`src/rtl/store_commit_buffer.sv`:
```
// ============================================================================
// Module   : store_commit_buffer
// Purpose  : In-order buffer of retired stores, drained one at a time to D-memory.
// Revision : 1.0
// ============================================================================
`default_nettype none

module store_commit_buffer #(
    parameter int ADDR_WIDTH = 32,
    parameter int DATA_WIDTH = 32,
    parameter int FIFO_DEPTH = 16
) (
    input  logic                            clk,
    input  logic                            rst_n,
    input  logic                            retire_store_valid,
    output logic                            retire_store_ready,
    input  logic [ADDR_WIDTH-1:0]           retire_store_addr,
    input  logic [DATA_WIDTH-1:0]           retire_store_data,
    input  logic [DATA_WIDTH/8-1:0]         retire_store_mask,
    output logic                            mem_wr_valid,
    input  logic                            mem_wr_ready,
    output logic [ADDR_WIDTH-1:0]           mem_wr_addr,
    output logic [DATA_WIDTH-1:0]           mem_wr_data,
    output logic [DATA_WIDTH/8-1:0]         mem_wr_mask,
    input  logic                            mem_wr_ack,
    input  logic [ADDR_WIDTH-1:0]           ld_check_addr,
    output logic                            ld_conflict,
    input  logic                            drain_req,
    output logic                            drain_done,
    output logic [$clog2(FIFO_DEPTH):0]     sb_count
);

    localparam int c_mask_width = DATA_WIDTH / 8;
    localparam int c_ptr_width  = $clog2(FIFO_DEPTH);
    localparam int c_cnt_width  = c_ptr_width + 1;
    localparam logic [c_cnt_width-1:0] c_depth = c_cnt_width'(FIFO_DEPTH);
    localparam logic [c_cnt_width-1:0] c_one   = c_cnt_width'(1);

    typedef enum logic [1:0] {
        ST_IDLE     = 2'd0,
        ST_REQ      = 2'd1,
        ST_WAIT_ACK = 2'd2
    } state_t;

    logic [ADDR_WIDTH-1:0]   r_addr_mem [FIFO_DEPTH];
    logic [DATA_WIDTH-1:0]   r_data_mem [FIFO_DEPTH];
    logic [c_mask_width-1:0] r_mask_mem [FIFO_DEPTH];

    logic [c_ptr_width-1:0]  r_head;
    logic [c_ptr_width-1:0]  r_tail;
    logic [c_cnt_width-1:0]  r_count;
    logic [c_cnt_width-1:0]  w_count_nxt;
    state_t                  r_state;
    state_t                  w_state_nxt;
    logic                    r_drain_pend;
    logic                    r_drain_done;
    logic                    w_drain_any;
    logic                    w_enq;
    logic                    w_deq;
    logic                    w_conflict;
    logic [FIFO_DEPTH-1:0]   w_entry_valid;
    logic                    w_unused_ld_bits;

    // Ready is forced low while reset is asserted so every output reads zero in reset.
    assign retire_store_ready = rst_n && (r_count < c_depth);
    assign w_enq              = retire_store_valid && retire_store_ready;

    // ------------------------------------------------------------------
    // Entry storage (data path, no reset needed: validity comes from count)
    // ------------------------------------------------------------------
    always_ff @(posedge clk) begin
        if (w_enq) begin
            r_addr_mem[r_tail] <= retire_store_addr;
            r_data_mem[r_tail] <= retire_store_data;
            r_mask_mem[r_tail] <= retire_store_mask;
        end
    end

    // ------------------------------------------------------------------
    // Write-port FSM
    // ------------------------------------------------------------------
    always_ff @(posedge clk) begin
        if (!rst_n) begin
            r_state <= ST_IDLE;
        end else begin
            r_state <= w_state_nxt;
        end
    end

    always_comb begin
        w_state_nxt = r_state;
        w_deq       = 1'b0;
        case (r_state)
            ST_IDLE: begin
                if (r_count != '0) begin
                    w_state_nxt = ST_REQ;
                end
            end
            ST_REQ: begin
                if (mem_wr_ready) begin
                    w_state_nxt = ST_WAIT_ACK;
                end
            end
            ST_WAIT_ACK: begin
                if (mem_wr_ack) begin
                    w_deq       = 1'b1;
                    w_state_nxt = (r_count != c_one) ? ST_REQ : ST_IDLE;
                end
            end
            default: begin
                w_state_nxt = ST_IDLE;
            end
        endcase
    end

    assign mem_wr_valid = (r_state == ST_REQ);
    assign mem_wr_addr  = mem_wr_valid ? r_addr_mem[r_head] : '0;
    assign mem_wr_data  = mem_wr_valid ? r_data_mem[r_head] : '0;
    assign mem_wr_mask  = mem_wr_valid ? r_mask_mem[r_head] : '0;

    // ------------------------------------------------------------------
    // Pointers and occupancy
    // ------------------------------------------------------------------
    always_comb begin
        w_count_nxt = r_count;
        case ({w_enq, w_deq})
            2'b10:   w_count_nxt = r_count + c_one;
            2'b01:   w_count_nxt = r_count - c_one;
            default: w_count_nxt = r_count;
        endcase
    end

    always_ff @(posedge clk) begin
        if (!rst_n) begin
            r_head  <= '0;
            r_tail  <= '0;
            r_count <= '0;
        end else begin
            if (w_enq) begin
                r_tail <= r_tail + 1'b1;
            end
            if (w_deq) begin
                r_head <= r_head + 1'b1;
            end
            r_count <= w_count_nxt;
        end
    end

    assign sb_count = r_count;

    // ------------------------------------------------------------------
    // Fence drain handshake: fires when the buffer is about to be empty
    // ------------------------------------------------------------------
    assign w_drain_any = r_drain_pend | drain_req;

    always_ff @(posedge clk) begin
        if (!rst_n) begin
            r_drain_pend <= 1'b0;
            r_drain_done <= 1'b0;
        end else begin
            r_drain_done <= w_drain_any && (w_count_nxt == '0);
            r_drain_pend <= w_drain_any && (w_count_nxt != '0);
        end
    end

    assign drain_done = r_drain_done;

    // ------------------------------------------------------------------
    // Load conflict check (word granularity), buffered entries plus enqueue
    // ------------------------------------------------------------------
    always_comb begin
        w_entry_valid = '0;
        for (int i = 0; i < FIFO_DEPTH; i++) begin
            w_entry_valid[i] =
                ({1'b0, c_ptr_width'(c_ptr_width'(i) - r_head)} < r_count);
        end
    end

    always_comb begin
        w_conflict = w_enq && (|retire_store_mask) &&
                     (retire_store_addr[ADDR_WIDTH-1:2] == ld_check_addr[ADDR_WIDTH-1:2]);
        for (int i = 0; i < FIFO_DEPTH; i++) begin
            if (w_entry_valid[i] && (|r_mask_mem[i]) &&
                (r_addr_mem[i][ADDR_WIDTH-1:2] == ld_check_addr[ADDR_WIDTH-1:2])) begin
                w_conflict = 1'b1;
            end
        end
    end

    assign ld_conflict      = w_conflict;
    assign w_unused_ld_bits = &{1'b0, ld_check_addr[1:0]};

endmodule

`default_nettype wire

```
`config.mk`:
```
export PLATFORM = asap7
export DESIGN_NAME = store_commit_buffer
export DESIGN_NICKNAME = d
export VERILOG_FILES = /design/src/rtl/store_commit_buffer.sv
export SDC_FILE = /design/constraint.sdc
export NUM_CORES = 1
export LEC_CHECK = 0
export ABC_AREA = 1
export BUFFER_PORTS_ARGS = -buffer_cell BUFx2_ASAP7_75t_R
export CAP_MARGIN = 40
export CORE_ASPECT_RATIO = 0.9
export CORE_MARGIN = 0.75
export CORE_UTILIZATION = 48
export CORNER = BC
export DETAILED_ROUTE_END_ITERATION = 7
export PLACE_DENSITY = 0.69
export SLEW_MARGIN = 40
export SYNTH_ARGS = -nofsm -noshare
export SYNTH_HDL_FRONTEND = slang
export SYNTH_SLANG_ARGS = --single-unit
```
`constraint.sdc`:
```
# times in ps, capacitances in fF
create_clock -name clk -period 245 [get_ports clk]
set_input_delay 12.25 -clock clk [delete_from_list [all_inputs] [get_ports clk]]
set_output_delay 12.25 -clock clk [all_outputs]
set_load 1 [all_outputs]
```
`asap7_excerpts/config.mk`:
```
# Excerpt of asap7/config.mk
# A value set with ?= is a default, which the design's own settings replace.
export DONT_USE_CELLS          = *x1p*_ASAP7* *xp*_ASAP7*
export DONT_USE_CELLS          += SDF* ICG*
export MIN_ROUTING_LAYER       ?= M2
export MIN_CLK_ROUTING_LAYER   ?= M4
export MAX_ROUTING_LAYER       ?= M7
```
`asap7_excerpts/tech.lef`:
```
# Excerpt of asap7/lef/asap7_tech_1x_201209.lef
LAYER M1
  TYPE ROUTING ;
  DIRECTION VERTICAL ;
  PITCH 0.036 ;
  WIDTH 0.018 ;
END M1
LAYER M2
  TYPE ROUTING ;
  DIRECTION HORIZONTAL ;
  WIDTH 0.018 ;
  PITCH 0.045 0.036 ;
END M2
LAYER M3
  TYPE ROUTING ;
  DIRECTION VERTICAL ;
  PITCH 0.036 ;
  WIDTH 0.018 ;
END M3
LAYER M4
  TYPE ROUTING ;
  DIRECTION HORIZONTAL ;
  PITCH 0.048 ;
  WIDTH 0.024 ;
END M4
LAYER M5
  TYPE ROUTING ;
  DIRECTION VERTICAL ;
  PITCH 0.048 ;
  WIDTH 0.024 ;
END M5
LAYER M6
  TYPE ROUTING ;
  DIRECTION HORIZONTAL ;
  PITCH 0.064 ;
  WIDTH 0.032 ;
END M6
LAYER M7
  TYPE ROUTING ;
  DIRECTION VERTICAL ;
  PITCH 0.064 ;
  WIDTH 0.032 ;
  TYPE ROUTING ;
  DIRECTION VERTICAL ;
END M7
# Excerpt of asap7/lef/asap7sc7p5t_28_R_1x_220121a.lef
SITE asap7sc7p5t
  CLASS CORE ;
  SIZE 0.054 BY 0.270 ;
END asap7sc7p5t
```
`asap7_excerpts/setRC.tcl`:
```
# Excerpt of asap7/setRC.tcl
# kohm/um and fF/um, for estimates until the routed wires are extracted.
set_layer_rc -layer M2 -resistance 4.62311E-02 -capacitance 1.84542E-01
set_layer_rc -layer M3 -resistance 3.63251E-02 -capacitance 1.53955E-01
set_layer_rc -layer M4 -resistance 2.03083E-02 -capacitance 1.89434E-01
set_layer_rc -layer M5 -resistance 1.93005E-02 -capacitance 1.71593E-01
set_layer_rc -layer M6 -resistance 1.18619E-02 -capacitance 1.76146E-01
set_layer_rc -layer M7 -resistance 1.25311E-02 -capacitance 1.47030E-01
set_wire_rc -signal -resistance 3.23151E-02 -capacitance 1.73323E-01
set_wire_rc -clock -resistance 5.13971E-02 -capacitance 1.44549E-01
```
`asap7_excerpts/cells.lib`:
```
/* Excerpt of the cell library that the flow read, with its values unchanged. It holds, for a
   selection of cell families, the type with the most instances after synthesis of the first run.
   Some cells of the worst setup path after synthesis of the first run are included. Delay tables
   are given for some arcs of that path, cut to the rows and columns near its slews and loads. The
   other tables are samples, cut to their first index points. All files have the units and
   conditions of the first. Other cells, attributes and tables are omitted. */
/* asap7/lib/NLDM/asap7sc7p5t_AO_RVT_FF_nldm_211120.lib.gz */
library (asap7sc7p5t_AO_RVT_FF_nldm_211120) {
  delay_model : table_lookup;
  capacitive_load_unit (1,ff);
  leakage_power_unit : "1pW";
  time_unit : "1ps";
  voltage_unit : "1V";
  nom_temperature : 0;
  nom_voltage : 0.77;
  operating_conditions (PVT_0P77V_0C) {
    process : 1;
    temperature : 0;
    voltage : 0.77;
  }
  cell (AO21x1_ASAP7_75t_R) {
    area : 0.08748;
    leakage_power () {
      value : 82.0151;
    }
    pin (Y) {
      direction : output;
      function : "(A1 * A2) + (B)";
    }
    pin (A1) {
      direction : input;
      capacitance : 0.620008;
    }
    pin (A2) {
      direction : input;
      capacitance : 0.634173;
    }
    pin (B) {
      direction : input;
      capacitance : 0.634463;
    }
  }
}
/* asap7/lib/NLDM/asap7sc7p5t_INVBUF_RVT_FF_nldm_220122.lib.gz */
library (asap7sc7p5t_INVBUF_RVT_FF_nldm_211120) {
  lu_table_template (delay_template_7x7_x1) {
    variable_1 : input_net_transition;
    variable_2 : total_output_net_capacitance;
  }
  cell (BUFx6f_ASAP7_75t_R) {
    area : 0.1458;
    pin (Y) {
      direction : output;
      function : "A";
      timing () {
        related_pin : "A";
        timing_sense : positive_unate;
        timing_type : combinational;
        cell_rise (delay_template_7x7_x1) {
          index_1 ("10, 20");
          index_2 ("5.76, 11.52");
          values ( \
            "14.4453, 17.3573", \
            "17.0001, 19.9247" \
          );
        }
      }
    }
    pin (A) {
      direction : input;
      capacitance : 1.33316;
    }
  }
  cell (INVx1_ASAP7_75t_R) {
    area : 0.04374;
    leakage_power () {
      value : 32.6162;
    }
    pin (Y) {
      direction : output;
      function : "!A";
    }
    pin (A) {
      direction : input;
      capacitance : 0.683716;
    }
  }
}
/* asap7/lib/NLDM/asap7sc7p5t_OA_RVT_FF_nldm_211120.lib.gz */
library (asap7sc7p5t_OA_RVT_FF_nldm_211120) {
  cell (OA21x2_ASAP7_75t_R) {
    area : 0.10206;
    leakage_power () {
      value : 118.393;
    }
    pin (Y) {
      direction : output;
      function : "(A1 * B) + (A2 * B)";
    }
    pin (A1) {
      direction : input;
      capacitance : 0.618357;
    }
    pin (A2) {
      direction : input;
      capacitance : 0.64849;
    }
    pin (B) {
      direction : input;
      capacitance : 0.636321;
    }
  }
}
/* asap7/lib/NLDM/asap7sc7p5t_SIMPLE_RVT_FF_nldm_211120.lib.gz */
library (asap7sc7p5t_SIMPLE_RVT_FF_nldm_250407) {
  lu_table_template (delay_template_7x7) {
    variable_1 : input_net_transition;
    variable_2 : total_output_net_capacitance;
  }
  cell (AND3x1_ASAP7_75t_R) {
    area : 0.08748;
    pin (Y) {
      direction : output;
      function : "(A * B * C)";
      timing () {
        related_pin : "A";
        timing_sense : positive_unate;
        timing_type : combinational;
        cell_rise (delay_template_7x7) {
          index_1 ("10, 20");
          index_2 ("0.72, 1.44");
          values ( \
            "17.3127, 19.9042", \
            "19.8466, 22.4517" \
          );
        }
      }
    }
    pin (A) {
      direction : input;
      capacitance : 0.653322;
    }
    pin (B) {
      direction : input;
      capacitance : 0.612447;
    }
    pin (C) {
      direction : input;
      capacitance : 0.645417;
    }
  }
  cell (NAND2x2_ASAP7_75t_R) {
    area : 0.1458;
    pin (Y) {
      direction : output;
      function : "(!A) + (!B)";
      timing () {
        related_pin : "B";
        timing_sense : negative_unate;
        timing_type : combinational;
        cell_fall (delay_template_7x7) {
          index_1 ("5, 10, 20");
          index_2 ("1.44, 2.88");
          values ( \
            "5.19586, 6.74077", \
            "6.33679, 8.18775", \
            "7.66387, 10.1078" \
          );
        }
      }
    }
    pin (A) {
      direction : input;
      capacitance : 2.09909;
    }
    pin (B) {
      direction : input;
      capacitance : 2.22176;
    }
  }
  cell (NOR2x1_ASAP7_75t_R) {
    area : 0.08748;
    cell_leakage_power : 45.8729;
    leakage_power () {
      value : 45.8729;
    }
    pin (Y) {
      direction : output;
      function : "(!A * !B)";
    }
    pin (A) {
      direction : input;
      capacitance : 1.08944;
    }
    pin (B) {
      direction : input;
      capacitance : 1.10419;
    }
  }
  cell (OR2x2_ASAP7_75t_R) {
    area : 0.08748;
    pin (Y) {
      direction : output;
      function : "(A) + (B)";
      timing () {
        related_pin : "B";
        timing_sense : positive_unate;
        timing_type : combinational;
        cell_fall (delay_template_7x7) {
          index_1 ("5, 10, 20");
          index_2 ("1.44, 2.88, 5.76");
          values ( \
            "16.225, 18.6723, 22.7741", \
            "17.7157, 20.1673, 24.2669", \
            "20.7449, 23.1828, 27.2918" \
          );
        }
      }
    }
    pin (A) {
      direction : input;
      capacitance : 0.574119;
    }
    pin (B) {
      direction : input;
      capacitance : 0.572042;
    }
  }
}
/* asap7/lib/NLDM/asap7sc7p5t_SEQ_RVT_FF_nldm_220123.lib */
library (asap7sc7p5t_SEQ_RVT_FF_nldm_220123) {
  power_lut_template (passive_power_template_7x1) {
    variable_1 : input_transition_time;
  }
  cell (DFFHQNx1_ASAP7_75t_R) {
    area : 0.2916;
    leakage_power () {
      value : 150.698;
    }
    pin (QN) {
      direction : output;
      function : "IQN";
    }
    pin (CLK) {
      direction : input;
      capacitance : 0.52201;
      internal_power () {
        when : "(!D * !QN)";
        fall_power (passive_power_template_7x1) {
          index_1 ("5, 10, 20");
          values ( \
            "0.729938, 0.724046, 0.718802" \
          );
        }
      }
    }
    pin (D) {
      direction : input;
      capacitance : 0.62135;
    }
    ff (IQN,IQNN) {
      clocked_on : "CLK";
      next_state : "!D";
    }
  }
}
```
Word level (Yosys, flattened, before mapping)
Memories as Yosys holds them, arrays and structs flattened. A register that Yosys moved wholly into a read port is not among the register bits.
Index checks and enable logic that the tools add are counted.
Widths: inputs -> output; s select.
{"block": "word_totals", "word_cells": 167, "out_inout_bits": 77, "regBits": 17, "ramBits": 1088, "memories": 3, "in_bits": 106, "latchBits": 0, "romBits": 0}
{"memory": "r_addr_mem", "depth": 16, "width": 32, "rd": 17, "rd_ports_with_merged_regs": 1, "wr": 1, "line": "45", "source": "logic [ADDR_WIDTH-1:0] r_addr_mem [FIFO_DEPTH];"}
{"memory": "r_data_mem", "depth": 16, "width": 32, "rd": 1, "rd_ports_with_merged_regs": 1, "wr": 1, "line": "46", "source": "logic [DATA_WIDTH-1:0] r_data_mem [FIFO_DEPTH];"}
{"memory": "r_mask_mem", "depth": 16, "width": 4, "rd": 17, "rd_ports_with_merged_regs": 1, "wr": 1, "line": "47", "source": "logic [c_mask_width-1:0] r_mask_mem [FIFO_DEPTH];"}
{"block": "op_classes", "bitwise_logic": 1, "n_addsub": 20, "n_eq_ne": 25, "muxes": 35, "shifts": 0, "n_div": 0, "n_mul": 0, "reduce_logical": 60, "magnitude_cmp": 17}
{"op": "$eq 30x30->1", "n": 17}
{"op": "$lt 4x5->1", "n": 16}
{"op": "$reduce_or 4->1", "n": 17}
{"op": "$mux 32", "n": 2}
{"op": "$logic_and 1x1->1", "n": 38}
{"op": "$sub 4x4->4 const A", "n": 8}
{"op": "$mux 4", "n": 7}
{"op": "$mux 1", "n": 21}
{"op": "$sub 3x4->4 const A", "n": 4}
{"op": "$pmux 5 s2", "n": 1}
{"op": "$reduce_bool 5->1", "n": 2}
{"op": "$add 4x1->4 const B", "n": 2}
{"op": "$sub 1x4->4 const A", "n": 2}
{"op": "$sub 2x4->4 const A", "n": 2}
{"op": "$mux 2", "n": 3}
{"op": "$pmux 2 s3", "n": 1}
{"op": "$add 5x1->5 const B", "n": 1}
{"op": "$logic_not 5->1", "n": 1}
{"op": "$lt 5x5->1 const B", "n": 1}
{"op": "$ne 5x1->1 const B", "n": 1}
{"op": "$sub 5x1->5 const B", "n": 1}
{"op": "$eq 2x1->1 const B", "n": 2}
{"op": "$eq 2x2->1 const B", "n": 2}
{"op": "$ne 2x2->1 const B", "n": 2}
{"op": "4 further kinds", "n": 4}

Depth between registers and ports, before layout
Gate-level depths: netlist of the first run.
{"block": "depth", "depth_word": 21, "mapped_depth": 14, "depth_no_buf": 13}

Worst setup path after synthesis of the first run
OpenSTA, ideal clock, no wires.
{"block": "synth_path", "kind": "register -> register", "start": "register r_count[4], in the netlist sb_count[4]", "end": "memory r_mask_mem[7][3] in the netlist's numbering", "setup_slack_ps": 18.1, "setup_time_ps": 15.1, "stages_incl_launch_ff": 12, "arrival_time_ps": 211.8, "period_less_slack_ps": 226.9, "n_path_buf": 5, "required_time_ps": 229.9, "path_cell_list": "DFFHQNx1 BUFx4f AND3x1 BUFx6f AND3x1 BUFx4f NAND2x2 OR2x2 BUFx6f BUFx4f NAND2x1 OA21x2"}
{"block": "synth_via", "elab_chain_len": 5}
{"item": "from (decl)", "line": "51", "source": "logic [c_cnt_width-1:0] r_count;"}
{"item": "from (signal assigned)", "line": "145", "source": "r_count <= w_count_nxt;"}
{"item": "$lt 5x5->1", "line": "65", "source": "assign retire_store_ready = rst_n && (r_count < c_depth);"}
{"item": "$logic_and 1x1->1", "line": "65"}
{"item": "$logic_and 1x1->1", "line": "66", "source": "assign w_enq = retire_store_valid && retire_store_ready;"}
{"item": "$mux 1", "line": "72", "source": "if (w_enq) begin"}
{"item": "$mux 1 (not written as such)", "line": "75", "source": "r_mask_mem[r_tail] <= retire_store_mask;"}
{"item": "to (decl)", "line": "47"}
Every way passes these cells.

The excerpt's cells in the synthesized netlist of the first run
{"cell": "OA21x2", "n": 1306, "total_area_um2": 133.290}
{"cell": "AO21x1", "n": 1291, "total_area_um2": 112.937}
{"cell": "DFFHQNx1", "n": 1109, "total_area_um2": 323.384}
{"cell": "NOR2x1", "n": 807, "total_area_um2": 70.596}
{"cell": "INVx1", "n": 709, "total_area_um2": 31.012}
{"cell": "AND3x1", "n": 27, "total_area_um2": 2.362}
{"cell": "NAND2x2", "n": 16, "total_area_um2": 2.333}
{"cell": "BUFx6f", "n": 6, "total_area_um2": 0.875}
{"cell": "OR2x2", "n": 3, "total_area_um2": 0.262}
{"cell": "other types (26)", "n": 2061, "total_area_um2": 215.347}
{"cell": "total", "n": 7335, "total_area_um2": 892.398}

Worst setup path after synthesis of the first run, arc by arc
OpenSTA, ideal clock, no wires.
{"block": "synth_launch", "kind": "register -> register", "launch_clock_arrival_ps": 0.0}
{"cell": "DFFHQNx1", "pins": "CLK -> QN", "edge_in_out": "rise -> rise", "input_slew_ps": 0.0, "fanout": 1, "output_load_fF": 1.09, "cell_delay_ps": 33.9, "t_out_ps": 33.9}
{"cell": "BUFx4f", "pins": "A -> Y", "edge_in_out": "rise -> rise", "input_slew_ps": 15.1, "fanout": 8, "output_load_fF": 5.09, "cell_delay_ps": 17.0, "t_out_ps": 50.9}
{"cell": "AND3x1", "pins": "A -> Y", "edge_in_out": "rise -> rise", "input_slew_ps": 11.0, "fanout": 1, "output_load_fF": 1.33, "cell_delay_ps": 19.8, "t_out_ps": 70.7}
{"cell": "BUFx6f", "pins": "A -> Y", "edge_in_out": "rise -> rise", "input_slew_ps": 12.6, "fanout": 7, "output_load_fF": 6.97, "cell_delay_ps": 15.7, "t_out_ps": 86.4}
{"cell": "AND3x1", "pins": "A -> Y", "edge_in_out": "rise -> rise", "input_slew_ps": 10.4, "fanout": 1, "output_load_fF": 1.09, "cell_delay_ps": 18.8, "t_out_ps": 105.1}
{"cell": "BUFx4f", "pins": "A -> Y", "edge_in_out": "rise -> rise", "input_slew_ps": 11.5, "fanout": 5, "output_load_fF": 8.34, "cell_delay_ps": 18.4, "t_out_ps": 123.6}
{"cell": "NAND2x2", "pins": "B -> Y", "edge_in_out": "rise -> fall", "input_slew_ps": 15.6, "fanout": 3, "output_load_fF": 2.23, "cell_delay_ps": 8.3, "t_out_ps": 131.8}
{"cell": "OR2x2", "pins": "B -> Y", "edge_in_out": "fall -> fall", "input_slew_ps": 10.9, "fanout": 1, "output_load_fF": 1.33, "cell_delay_ps": 17.8, "t_out_ps": 149.6}
{"cell": "BUFx6f", "pins": "A -> Y", "edge_in_out": "fall -> fall", "input_slew_ps": 7.8, "fanout": 10, "output_load_fF": 9.91, "cell_delay_ps": 16.2, "t_out_ps": 165.9}
{"cell": "BUFx4f", "pins": "A -> Y", "edge_in_out": "fall -> fall", "input_slew_ps": 11.8, "fanout": 10, "output_load_fF": 10.94, "cell_delay_ps": 20.6, "t_out_ps": 186.5}
{"cell": "NAND2x1", "pins": "B -> Y", "edge_in_out": "fall -> rise", "input_slew_ps": 16.9, "fanout": 1, "output_load_fF": 0.64, "cell_delay_ps": 9.0, "t_out_ps": 195.5}
{"cell": "OA21x2", "pins": "B -> Y", "edge_in_out": "rise -> rise", "input_slew_ps": 13.2, "fanout": 1, "output_load_fF": 0.62, "cell_delay_ps": 16.3, "t_out_ps": 211.8}
{"block": "synth_capture", "arrival_time_ps": 211.8, "required_time_ps": 229.9, "setup_slack_ps": 18.1}

==> results by stage, run 1 <==
Timing:
- The total count of max-transition violations in the final report is 0.
- The share of the clock period used by the worst path after layout is 1.41.
- The final period demand of the worst path is between 300 and 400 ps.
- Setup violations remaining at the end of the flow were counted as just over 80.
- The number of hold violations in the final report was 0.
- Setup repair after global routing could not meet its margin everywhere.
- The sum of negative setup slack is -5994 ps.
- The transition time of the tightest slew-check pin is about 150 ps.
- The worst max-slew margin expressed relative to the limit is 0.534.
- The post-layout worst setup margin is -99.4 ps.
- Between clock sinks in the finished design, the worst skew comes to approximately 8.4 ps.
- The maximum frequency from static timing analysis is between 2000 and 3000 MHz.

Worst hold path:
- In this run the most critical hold path is launched from retire_store_data[22].
- The worst hold path was traced through 6 stages.
- The destination of the worst hold path is r_data_mem[7][22].
- The tightest min-delay check is of the in -> reg type.

Run status:
- The flow ran to the end, but the final reports show violations.
- The final reports fail on setup timing.

Die:
- The die is 47.0 um wide.
- The floorplan has between 150 and 200 rows.
- The count of boundary I/O pins is 183.
- The core region is ~1900 um^2.
- The effective utilization at floorplan is 0.482.
- The overall die height is between 40 and 50 um.
- The die area is around 2000 um^2.

Pwr:
- Power spread over the standard cell area amounts to around 20000 nW/um^2.
- For this design the static power due to leakage is around 760 nW.
- The largest voltage drop on the vdd net is around 0.01 V.

Yosys:
- The fraction of the yosys area taken by sequential cells is 0.362.
- By area the synthesized netlist is led by DFFHQNx1_ASAP7_75t_R, OA21x2_ASAP7_75t_R, AO21x1_ASAP7_75t_R.
- The share of async-settable or async-resettable flops after synthesis is 0.
- Each instance of the synthesized netlist takes up on average between 0.1 and 0.15 um^2.
- The number of different library cells in the post-synthesis netlist is 35.
- The mapped cell area is about 890 um^2.
- Summed over all instances, the cell type with the most area after synthesis is DFFHQNx1_ASAP7_75t_R.
- The net count of the mapped netlist is 7441.
- Of the post-synthesis cell area, the dominant cell type holds 0.362.
- The dominant synthesized flop cell is DFFHQNx1_ASAP7_75t_R.
- The count of state elements after synthesis is ~1100.
- For this run, the number of Yosys warnings is 1.
- The cell count after synthesis is 7335.

Global routing:
- The M3 track utilization from global routing is 0.320.
- In the global route stage, M4 resource usage came out at 0.0595.
- The global routing usage summed across all routing layers is 0.157.
- The number of global-route vias before repair is 58102.
- The largest net degree at the start of global routing is 53.
- The first-pass GRT wire length is roughly 38 mm.
- The most utilized layer in the global route result is M2.
- The remaining global-route overflow is 0.
- The global-route track usage on M2 is 0.353.

Worst setup path:
- The worst setup path is captured at an output port.
- The kind of launch point of the worst setup path is a flip-flop.
- The maximum fanout along the worst path is 50.
- The reg2reg setup slack is -5 ps.
- The critical path in this run is classified as reg -> out.
- The required time of the worst setup path is between 200 and 250 ps.
- The number of cells on the worst reg-to-reg path is 8.
- The endpoint identified for the worst register-to-register timing path is r_data_mem[4][29].
- Data on the critical path arrives at its endpoint at around 330 ps.
- The source of the worst register-to-register timing path is sb_count[4].

Placed design:
- During placement, the flow inserted port buffers numbering 180.
- The number of instances in the placed design is just under 8000.
- The placed wire-length estimate after detailed placement is roughly 20 mm.
- The final weighted congestion in routability-driven placement is between 0.6 and 0.7.
- The total cell area at the placement stage is 928 um^2.
- Timing analysis after detailed placement gives a worst setup slack of -11.3 ps.

Route:
- Wires add up to around 27 mm.
- The detail route stage leaves a number of antenna-violating nets equal to 0.
- The number of vias per cell is between 8 and 9.
- For this run, the detailed router's first-pass iteration total came to 5.
- The mean routed wirelength per cell is between 3 and 4 um.
- The number of violations reported at the end of detailed-routing iteration 0 is 1433.
- After detailed routing, the number of remaining DRC violations is 0.
- The routed via count is roughly 69000.

Cells and area:
- The final non-filler cell area is between 900 and 1000 um^2.
- In the final layout, the share of cells above drive strength 1 is 0.373.
- The count of inserted antenna diode cells is 0.
- For this run, the post-layout net count is 7914.
- The layout-stage area growth over the synthesis result is 11.3%.
- The finished layout holds around 8000 standard cells, fillers aside.
- At the end of the flow the core is filled with cells to 0.536.

Clock network:
- The clock tree from TritonCTS is done.
- The number of clock buffers inserted by TritonCTS is 56.
- The library cell used as clock root buffer is BUFx16f_ASAP7_75t_R.
- The longest clock path from root to sink contains 3 buffers.
- The clock slew at the register clock pins of the worst setup and hold paths is 20 ps.
- The clock drives 1109 sinks.
- The insertion delay of the later-clocked pin in the worst-skew pair is just under 80 ps.
- The number of H-tree levels is 2.

Run:
- The tool flagged a number of max-cap violations equal to 0.
layout by cell type (no fill, tap or decap), types with 7 or more instances in the layout:
| master | netlist | layout |
|---|---|---|
| BUFx6f_ASAP7_75t_R | 6 | 190 |
| OR3x1_ASAP7_75t_R | 7 | 7 |
| AOI21x1_ASAP7_75t_R | 79 | 79 |
| XOR2x2_ASAP7_75t_R | 169 | 169 |
| OAI22x1_ASAP7_75t_R | 12 | 12 |
| INVx1_ASAP7_75t_R | 709 | 702 |
| OR4x1_ASAP7_75t_R | 28 | 28 |
| BUFx12f_ASAP7_75t_R | 1 | 41 |
| AO21x2_ASAP7_75t_R | 18 | 21 |
| XNOR2x2_ASAP7_75t_R | 244 | 244 |
| AOI22x1_ASAP7_75t_R | 39 | 39 |
| NAND3x1_ASAP7_75t_R | 27 | 27 |
| AND4x1_ASAP7_75t_R | 8 | 8 |
| BUFx3_ASAP7_75t_R | 43 | 269 |
| NOR3x1_ASAP7_75t_R | 10 | 10 |
| AO21x1_ASAP7_75t_R | 1291 | 1288 |
| AND2x2_ASAP7_75t_R | 20 | 20 |
| OA21x2_ASAP7_75t_R | 1306 | 1306 |
| NAND2x2_ASAP7_75t_R | 16 | 26 |
| BUFx4f_ASAP7_75t_R | 5 | 25 |
| BUFx12_ASAP7_75t_R | 0 | 13 |
| BUFx2_ASAP7_75t_R | 546 | 496 |
| INVx5_ASAP7_75t_R | 0 | 7 |
| BUFx24_ASAP7_75t_R | 0 | 59 |
| AND3x1_ASAP7_75t_R | 27 | 26 |
| NOR2x1_ASAP7_75t_R | 807 | 805 |
| AO22x1_ASAP7_75t_R | 57 | 57 |
| NAND2x1_ASAP7_75t_R | 704 | 694 |
| DFFHQNx1_ASAP7_75t_R | 1109 | 1103 |
| OAI21x1_ASAP7_75t_R | 34 | 34 |
sequential cells by signal (all words and copies together) (netlist names), named ones only:
name,flops
r_addr_mem,512
r_data_mem,512
r_state,2
r_head,4
r_drain_pend,1
r_tail,4
drain_done,1
sb_count,5
r_mask_mem,64
cell usage after synthesis, types with 34 or more instances:
cell type,count
AO22x1_ASAP7_75t_R,57
AOI22x1_ASAP7_75t_R,39
BUFx3_ASAP7_75t_R,43
DFFHQNx1_ASAP7_75t_R,1109
XOR2x2_ASAP7_75t_R,169
AOI21x1_ASAP7_75t_R,79
BUFx2_ASAP7_75t_R,546
OA21x2_ASAP7_75t_R,1306
XNOR2x2_ASAP7_75t_R,244
NAND2x1_ASAP7_75t_R,704
INVx1_ASAP7_75t_R,709
OAI21x1_ASAP7_75t_R,34
NOR2x1_ASAP7_75t_R,807
AO21x1_ASAP7_75t_R,1291
area by class of cell:
type / instances / area, um^2
flip-flops and latches: 1109 / 324
well taps: 378 / 11.0
fillers: 9450 / 858
clock buffers: 87 / 29.1
multi-input cells: 4913 / 493
repair buffers: 1017 / 103
clock inverters: 12 / 1.90
inverters: 711 / 31.3
repair_timing:
item / CTS / global route
endpoints found under the setup margin: 70 / 195
cloned: 2 / 13
hold endpoints to repair: 862 / 0
pin swaps: 53 / 36
gates resized for setup: 75 / 71
hold buffers: 324 / 0
setup buffers: 9 / 10
power by group:
part           switching, W  leakage, nW  internal, W  total [W]
sequential         0.000297          163      0.00753    0.00783
combinational       0.00306          564      0.00331    0.00637
clock               0.00257         30.8      0.00357    0.00614
total               0.00593          757       0.0144     0.0203
logic make-up after synthesis:
| group | synth area share |
|---|---|
| AOI/OAI and AO/OA | 0.310 |
| xor gates and xnor gates | 0.0742 |
| buffers and inverters | 0.0857 |
| and+or+nand+nor | 0.167 |
| DFF | 0.362 |
critical path, stage by stage, from the launching register on:
cell,delay (ps)
DFFHQNx3_ASAP7_75t_R,61
BUFx6f_ASAP7_75t_R,23
BUFx24_ASAP7_75t_R,25
AO21x1_ASAP7_75t_R,28
AO21x1_ASAP7_75t_R,17
AO21x1_ASAP7_75t_R,14
AO21x2_ASAP7_75t_R,20
AOI21x1_ASAP7_75t_R,11
BUFx2_ASAP7_75t_R,19
worst max path at each step:
stage / start / endpoint / slack (ps) / cells after the start
after floorplan: sb_count[4] / r_mask_mem[7][3] / 18 / 11
after global placement: r_head[1] / ld_conflict / -11 / 12
after detailed placement: r_head[1] / ld_conflict / -11 / 12
after CTS: r_head[2] / ld_conflict / -91 / 11
after global routing: flip-flop / mem_wr_addr[16] / -97 / 10
final: flip-flop / mem_wr_mask[3] / -99 / 8
routing by layer:
layer,vias to the layer above,part of all wire,wire length [um]
M1,24775,-,-
M2,38120,0.34,9220
M3,5281,0.48,13000
M4,533,0.15,4130
M5,10,0.036,977
M6,4,0.00011,3
M7,-,0.00011,3
stage by stage:
stage                     total power, W  hold slack (ps)
after global routing              0.0207             4.79
final                             0.0203             7.85
after detailed placement          0.0140             34.9
after global placement            0.0140             34.9
after CTS                         0.0202            0.227
after floorplan                   0.0127             17.8
Note: power is estimated with default switching activity, not from simulation.
==> inputs of run 2 (changes only) <==
--- a/config.mk
+++ b/config.mk
@@ -15,2 +15,3 @@
 export DETAILED_ROUTE_END_ITERATION = 7
+export HOLD_SLACK_MARGIN = 6.0
 export PLACE_DENSITY = 0.69
==> constraint.sdc (replaced) <==
# times in ps, capacitances in fF
create_clock -name clk -period 245 [get_ports clk]
set_input_delay 36.75 -clock clk [delete_from_list [all_inputs] [get_ports clk]]
set_output_delay 36.75 -clock clk [all_outputs]
set_load 1 [all_outputs]
==> run 2 against run 1 <==
Effect of this change: the flow still finishes with violations (setup timing); register-to-register slack improved by 11 ps; fmax fell by 6.0%; global-route usage increased by 0.78 points; sequential share of layout area decreased by 1.0 points; setup slack worse by 22 ps; critical path depth increased by 1; hold slack better by 2.2 ps; clock-buffer cell count is 1 higher; routed wire length is 5.5% higher; total power rose by 3.0%; sequential power hardly changed.
==> results by stage, run 2 (synthesis gave the netlist of run 1 again) <==
Pwr:
- The share of total power in sequential cells is 0.374 (was 0.385).
- The largest voltage drop on the vdd net was 0.00937 V (was 0.0102 V).
- The proportion of power drawn by the clock network is 0.312 (was 0.302).
- The static leakage is 807 nW (was 757 nW).
- The areal power density over the cells is 20400 nW/um^2 (was 20500 nW/um^2).
- The total internal power is 0.0149 W (was 0.0144 W).
- The proportion of total power due to net switching came to 0.291 (about the same).
- The power spent charging and discharging nets is 0.00609 W (was 0.00593 W).
- The part of the power in combinational logic came to 0.314 (was 0.313).

Global routing:
- The global routing usage summed across all routing layers is 0.165 (was 0.157).
- The number of global-route vias before repair is 58965 (was 58102).
- The first-pass GRT wire length is 39.3 mm (was 37.8 mm).
- The remaining global-route overflow is 0 (unchanged).
- The largest net degree at the start of global routing came to 57 (was 53).

Cells and area:
- The count of fill cells added during filler insertion is 9407 (was 9450).
- The most common library cell in the layout ignoring fill and taps is OA21x2_ASAP7_75t_R (unchanged).
- Leading cell types in the layout, fill and taps excluded: OA21x2_ASAP7_75t_R, AO21x1_ASAP7_75t_R, DFFHQNx1_ASAP7_75t_R, NOR2x1_ASAP7_75t_R, NAND2x1_ASAP7_75t_R (was OA21x2_ASAP7_75t_R, AO21x1_ASAP7_75t_R, DFFHQNx1_ASAP7_75t_R, NOR2x1_ASAP7_75t_R, INVx1_ASAP7_75t_R).
- The final non-filler cell area is 1020 um^2 (was 993 um^2).
- The utilization after layout is 0.554 (was 0.536).
- The layout-stage area growth over the synthesis result is 14.8% (was 11.3%).
- The final-stage net count is 8176 (was 7914).
- The fraction of final layout cells sized beyond drive strength 1 is 0.392 (was 0.373).
- Largest registers: r_addr_mem (512), r_data_mem (512), r_mask_mem (64) (unchanged).
- The count of inserted antenna diode cells is 0 (unchanged).

Route:
- The final routed wirelength across all metal layers is 28.8 mm (was 27.3 mm).
- The antenna violation net count after detailed routing came to 0 (unchanged).
- The number of vias per cell came to 8.36 (was 8.35).
- The number of optimization iterations in the first detailed-route pass is 5 (unchanged).
- The residual DRC count is 0 (unchanged).
- The number of violations reported at the end of detailed-routing iteration 0 is 1394 (was 1433).
- The mean routed wirelength per cell is 3.40 um (was 3.32 um).
- The routed via count is 71007 (was 68723).

Worst setup path:
- The kind of launch point of the worst setup path is a flip-flop (unchanged).
- The required time of the worst setup path is 208 ps (was 233 ps).
- The arrival time of data at the critical path endpoint is 330 ps (was 332 ps).
- The number of cells on the worst reg-to-reg path is 9 (was 8).
- The critical path class is reg -> out (unchanged).
- The maximum fanout along the worst path is 17 (was 50).
- The capturing element type of the critical path is an output port (unchanged).
- The reg2reg setup slack is 7 ps (was -5 ps).

Timing:
- RSZ-0062 raised after global routing: yes (unchanged).
- The final period demand of the worst path is 366 ps (was 344 ps).
- The total count of max-transition violations in the final report was 0 (unchanged).
- The final setup skew was 7.84 ps (was 8.37 ps).
- The number of hold violations in the final report is 0 (unchanged).
- The worst max-slew margin expressed relative to the limit is 0.571 (was 0.534).
- The transition time of the tightest slew-check pin is 137 ps (was 149 ps).
- The share of the clock period used by the worst path after layout is 1.49 (was 1.41).
- The total setup violations reported at the end of the flow was 70 (was 81).
- The maximum frequency from static timing analysis is 2730 MHz (was 2900 MHz).
- The post-layout worst setup margin is -121 ps (was -99.4 ps).

Clock network:
- The number of clock buffers inserted by TritonCTS is 56 (unchanged).
- The number of H-tree levels is 2 (unchanged).
- The library cell used as clock root buffer is BUFx16f_ASAP7_75t_R (unchanged).
- The count of clock tree sinks is 1109 (unchanged).
- The insertion delay of the later-clocked pin in the worst-skew pair came to 79 ps (was 77 ps).
- The clock tree from TritonCTS is done (unchanged).
- The maximum root-to-sink buffer count is 3 (unchanged).
- The clock slew at the register clock pins of the worst setup and hold paths was 20 ps (about the same).

Die:
- The effective utilization at floorplan is 0.482 (unchanged).
- The die area was 1990 um^2 (unchanged).
- The overall die height is 42.4 um (unchanged).
- The horizontal extent of the die is 47.0 um (unchanged).
- The core area came to 1850 um^2 (unchanged).
- The number of rows created at floorplan came to 151 (unchanged).
- The count of boundary I/O pins was 183 (unchanged).

Run:
- The count of maximum capacitance violations is 0 (unchanged).

Run status:
- Violated checks: setup timing (unchanged).
- Outcome: finished, violations left (unchanged).

Worst hold path:
- The depth of the worst hold-timing path was 5 (was 6).
- The class of the tightest hold or removal check is in -> reg (unchanged).

Placed design:
- The quantity of I/O buffers inserted on ports was 180 (unchanged).
- The placed wire-length estimate after detailed placement came to 21.5 mm (was 19.6 mm).
- The worst setup timing slack at the placement stage came to -37.8 ps (was -11.3 ps).
- The total cell area at the placement stage is 963 um^2 (was 928 um^2).
- The final weighted congestion in routability-driven placement is 0.736 (was 0.668).
[run 2: changes by cell type in the layout (fill, tap and decap cells not counted), sizes merged]
cell	change
BUF	+263
CKINVDC	+2
[run 2: layout make-up]
class / count / area (um^2) / area share
Multi-Input combinational cell: 4913 / 493 / 0.481
Clock buffer: 88 / 31.3 / 0.0305
Timing Repair Buffer: 1279 / 132 / 0.129
Sequential cell: 1109 / 324 / 0.316
Tap cell: 378 / 11.0 / 0.0108
Clock inverter: 14 / 2.57 / 0.00250
Inverter: 711 / 31.3 / 0.0306
[run 2: per-layer routing]
metal,GRT usage,vias to the layer above,routed length [um]
M1,-,25302,-
M2,0.382,39148,9870
M3,0.330,5951,13600
M4,0.0611,564,4470
M5,0.0309,32,829
M6,0.00134,10,49
M7,0.00310,-,62
[run 2: power by group through the flow]
stage          Combinational, W  Clock [W]  Sequential, W
2_1_floorplan           0.00473          0        0.00801
3_3_place_gp            0.00613          0        0.00807
3_5_place_dp            0.00615          0        0.00807
4_1_cts                 0.00633    0.00649        0.00784
5_1_grt                 0.00675    0.00669        0.00784
6_report                0.00658    0.00653        0.00784
[run 2: critical path, cell delays in order, from the launching register on]
cell,delay [ps]
DFFHQNx3_ASAP7_75t_R,63
BUFx3_ASAP7_75t_R,22
BUFx6f_ASAP7_75t_R,16
BUFx6f_ASAP7_75t_R,20
AO21x1_ASAP7_75t_R,21
AO21x1_ASAP7_75t_R,15
AO21x1_ASAP7_75t_R,18
AOI21x1_ASAP7_75t_R,20
OA21x2_ASAP7_75t_R,22
BUFx2_ASAP7_75t_R,13
[run 2: worst paths after layout]
path	startpoint	to
hold reg to reg	r_addr_mem[3][1]	r_addr_mem[3][1]
hold / removal	retire_store_addr[17]	r_addr_mem[0][17]
setup reg to reg	sb_count[4]	r_data_mem[4][6]
setup / recovery	flip-flop	mem_wr_addr[16]
[run 2: stage by stage]
step | hold slack [ps] | std cells | power, W | setup TNS (ps)
finish | 10.0 | 8492 | 0.0209 | -7631
floorplan | 42.3 | 7335 | 0.0127 | 0
global placement | 44.1 | 8119 | 0.0142 | -3759
CTS | 6.16 | 8451 | 0.0207 | -7863
detailed placement | 44.0 | 8119 | 0.0142 | -4496
global route | 7.98 | 8492 | 0.0213 | -8267
[run 2: repair_timing]
action,CTS,global route
setup buffers,2,21
hold buffers,226,0
cloned,2,21
pin swaps,5,20
setup endpoints to repair,76,106
resized for setup,44,109
hold endpoints to repair,646,0
==> inputs of run 3 (changes only) <==
CORE_ASPECT_RATIO = unset   (was 0.9)
==> run 3 against run 2 <==
Effect of this change: the flow still finishes with violations (setup timing); die area about the same; fmax increased by 0.50%; total power increased by 1.8%; global-route usage about the same; clock skew increased by 3.2 ps; critical endpoint is now mem_wr_data[12]; largest cell class unchanged; largest power group unchanged; highest routed layer unchanged.
==> results by stage, run 3 (synthesis gave the netlist of run 1 again) <==
Global routing:
- The global routing usage summed across all routing layers is 0.165 (about the same).
- The first-pass GRT wire length came to 39.5 mm (was 39.3 mm).
- The number of global-route vias before repair is 59703 (was 58965).
- The largest net degree at the start of global routing is 52 (was 57).
- The remaining global-route overflow is 0 (unchanged).

Cells and area:
- The area occupied by registers is 324 um^2 (about the same).
- The layout-stage area growth over the synthesis result is 15.6% (was 14.8%).
- The count of fill cells added during filler insertion is 9233 (was 9407).
- The count of inserted antenna diode cells is 0 (unchanged).
- The final-stage net count is 8180 (was 8176).
- The final non-filler cell area came to 1030 um^2 (was 1020 um^2).
- Largest registers: r_addr_mem (512), r_data_mem (512), r_mask_mem (64) (unchanged).
- The fraction of final layout cells sized beyond drive strength 1 is 0.394 (was 0.392).
- The most common library cell in the layout ignoring fill and taps is OA21x2_ASAP7_75t_R (unchanged).
- The filler-free cell count of the finished design is 8522 (was 8492).
- The multi-input gate area in the final layout is 493 um^2 (about the same).
- Leading cell types in the layout, fill and taps excluded: OA21x2_ASAP7_75t_R, AO21x1_ASAP7_75t_R, DFFHQNx1_ASAP7_75t_R, NOR2x1_ASAP7_75t_R, INVx1_ASAP7_75t_R (was OA21x2_ASAP7_75t_R, AO21x1_ASAP7_75t_R, DFFHQNx1_ASAP7_75t_R, NOR2x1_ASAP7_75t_R, NAND2x1_ASAP7_75t_R).

Placed design:
- The total cell area at the placement stage is 964 um^2 (was 963 um^2).
- The final weighted congestion in routability-driven placement is 0.700 (was 0.736).
- The number of instances in the placed design came to 8146 (was 8119).
- The quantity of I/O buffers inserted on ports is 180 (unchanged).
- The worst setup timing slack at the placement stage came to -35.8 ps (was -37.8 ps).
- The placed wire-length estimate after detailed placement is 21.3 mm (was 21.5 mm).

Worst setup path:
- The most used cell along the critical path is OA21x2_ASAP7_75t_R (was AO21x1_ASAP7_75t_R).
- The maximum fanout along the worst path is 51 (was 17).
- The kind of launch point of the worst setup path is a flip-flop (unchanged).
- The required time of the worst setup path came to 208 ps (about the same).
- The capturing element type of the critical path was an output port (unchanged).
- CP Cell Sequence: BUFx4f -> BUFx10 -> OA21x2 -> OA21x2 -> OA21x2 -> OA21x2 -> OA21x2 -> BUFx2 (was BUFx3 -> BUFx6f -> BUFx6f -> AO21x1 -> AO21x1 -> AO21x1 -> AOI21x1 -> OA21x2 -> BUFx2).
- The arrival time of data at the critical path endpoint is 328 ps (was 330 ps).
- The critical path class is reg -> out (unchanged).
- The largest incremental delay on the critical path is 60 ps (was 63 ps).
- The slowest cell on the critical path is DFFHQNx3_ASAP7_75t_R (unchanged).

Clock network:
- The clock tree from TritonCTS was done (unchanged).
- The library cell used as clock root buffer is BUFx16f_ASAP7_75t_R (unchanged).
- The count of clock tree sinks is 1109 (unchanged).
- The number of H-tree levels is 2 (unchanged).
- The clock slew at the register clock pins of the worst setup and hold paths is 22 ps (was 20 ps).
- The maximum root-to-sink buffer count was 3 (unchanged).
- The number of clock buffers inserted by TritonCTS came to 59 (was 56).
- The insertion delay of the later-clocked pin in the worst-skew pair was 81 ps (was 79 ps).

Run status:
- Violated checks: setup timing (unchanged).
- Outcome: finished, violations left (unchanged).

Run:
- The count of maximum capacitance violations is 0 (unchanged).

Die:
- The core area was 1850 um^2 (about the same).
- The overall die height is 44.6 um (was 42.4 um).
- The effective utilization at floorplan is 0.482 (about the same).
- The die area came to 1990 um^2 (about the same).
- The horizontal extent of the die is 44.6 um (was 47.0 um).
- The count of boundary I/O pins came to 183 (unchanged).
- The number of rows created at floorplan came to 159 (was 151).

Timing:
- The transition time of the tightest slew-check pin is 136 ps (was 137 ps).
- The share of the clock period used by the worst path after layout is 1.49 (about the same).
- The total count of max-transition violations in the final report was 0 (unchanged).
- The final setup skew is 11.1 ps (was 7.84 ps).
- The total setup violations reported at the end of the flow is 542 (was 70).
- The post-layout worst setup margin is -119 ps (was -121 ps).
- RSZ-0062 raised after global routing: yes (unchanged).
- The maximum frequency from static timing analysis is 2740 MHz (was 2730 MHz).
- The final period demand of the worst path is 364 ps (was 366 ps).
- The number of hold violations in the final report came to 0 (unchanged).
- The worst max-slew margin expressed relative to the limit is 0.576 (was 0.571).

Pwr:
- The static leakage is 815 nW (was 807 nW).
- The largest voltage drop on the vdd net is 0.0150 V (was 0.00937 V).
- The areal power density over the cells is 20700 nW/um^2 (was 20400 nW/um^2).

Route:
- The number of vias per cell is 8.33 (was 8.36).
- The residual DRC count is 0 (unchanged).
- The final routed wirelength across all metal layers is 29.0 mm (was 28.8 mm).
- The routed via count is 70959 (was 71007).
- The mean routed wirelength per cell came to 3.41 um (was 3.40 um).
- The antenna violation net count after detailed routing was 0 (unchanged).
- The number of violations reported at the end of detailed-routing iteration 0 is 1662 (was 1394).
- The number of optimization iterations in the first detailed-route pass came to 4 (was 5).

Worst hold path:
- The class of the tightest hold or removal check was in -> reg (unchanged).
[run 3: final cells by class]
cell class                      count  share of cell area
Clock buffer                       87              0.0316
Timing Repair Buffer             1280               0.132
Multi-Input combinational cell   4913               0.478
Clock inverter                     24             0.00343
Inverter                          711              0.0304
Tap cell                          398              0.0112
Sequential cell                  1109               0.314
[run 3: per-layer routing]
layer,GRT usage,vias to the layer above,routed length [um]
M1,-,25316,-
M2,0.367,39185,9570
M3,0.339,5850,14000
M4,0.0588,592,4380
M5,0.0403,14,1050
M6,0,2,13
M7,0,-,1
[run 3: what timing repair did]
item / 4_1_cts / 5_1_grt
gates cloned: 4 / 27
gates resized for setup: 101 / 120
setup endpoints to repair: 314 / 481
pin swaps: 41 / 30
hold endpoints to repair: 635 / 0
setup buffers: 10 / 23
hold buffers: 204 / 0
[run 3: stage by stage]
step	hold slack [ps]	setup TNS [ps]	power, W	utilization
after floorplan	42.3	0	0.0127	-
after global placement	44.0	-7329	0.0142	0.521
after detailed placement	44.0	-8667	0.0142	0.521
after CTS	6.07	-7809	0.0211	0.552
after global routing	12.1	-14231	0.0217	0.558
final	16.6	-10278	0.0213	0.558
[run 3: final timing paths]
check / start / end / slack, ps / cells past startpoint
worst max-delay path: flip-flop / mem_wr_data[12] / -119 / 8
worst min-delay path: retire_store_data[13] / r_data_mem[0][13] / 17 / 6
worst max register to register: sb_count[4] / r_data_mem[14][5] / -21 / 13
worst min register to register: r_data_mem[11][13] / r_data_mem[11][13] / 45 / 2
[run 3: where the power goes]
part,internal [W],switching [W]
Clock,0.00410,0.00273
Sequential,0.00753,0.000307
Combinational,0.00348,0.00317
[run 3: critical path: cells and delay by family (launching register included)]
family,cells,cell delay [ps]
buf+inv,3,62
flops,1,60
compound gates,5,96
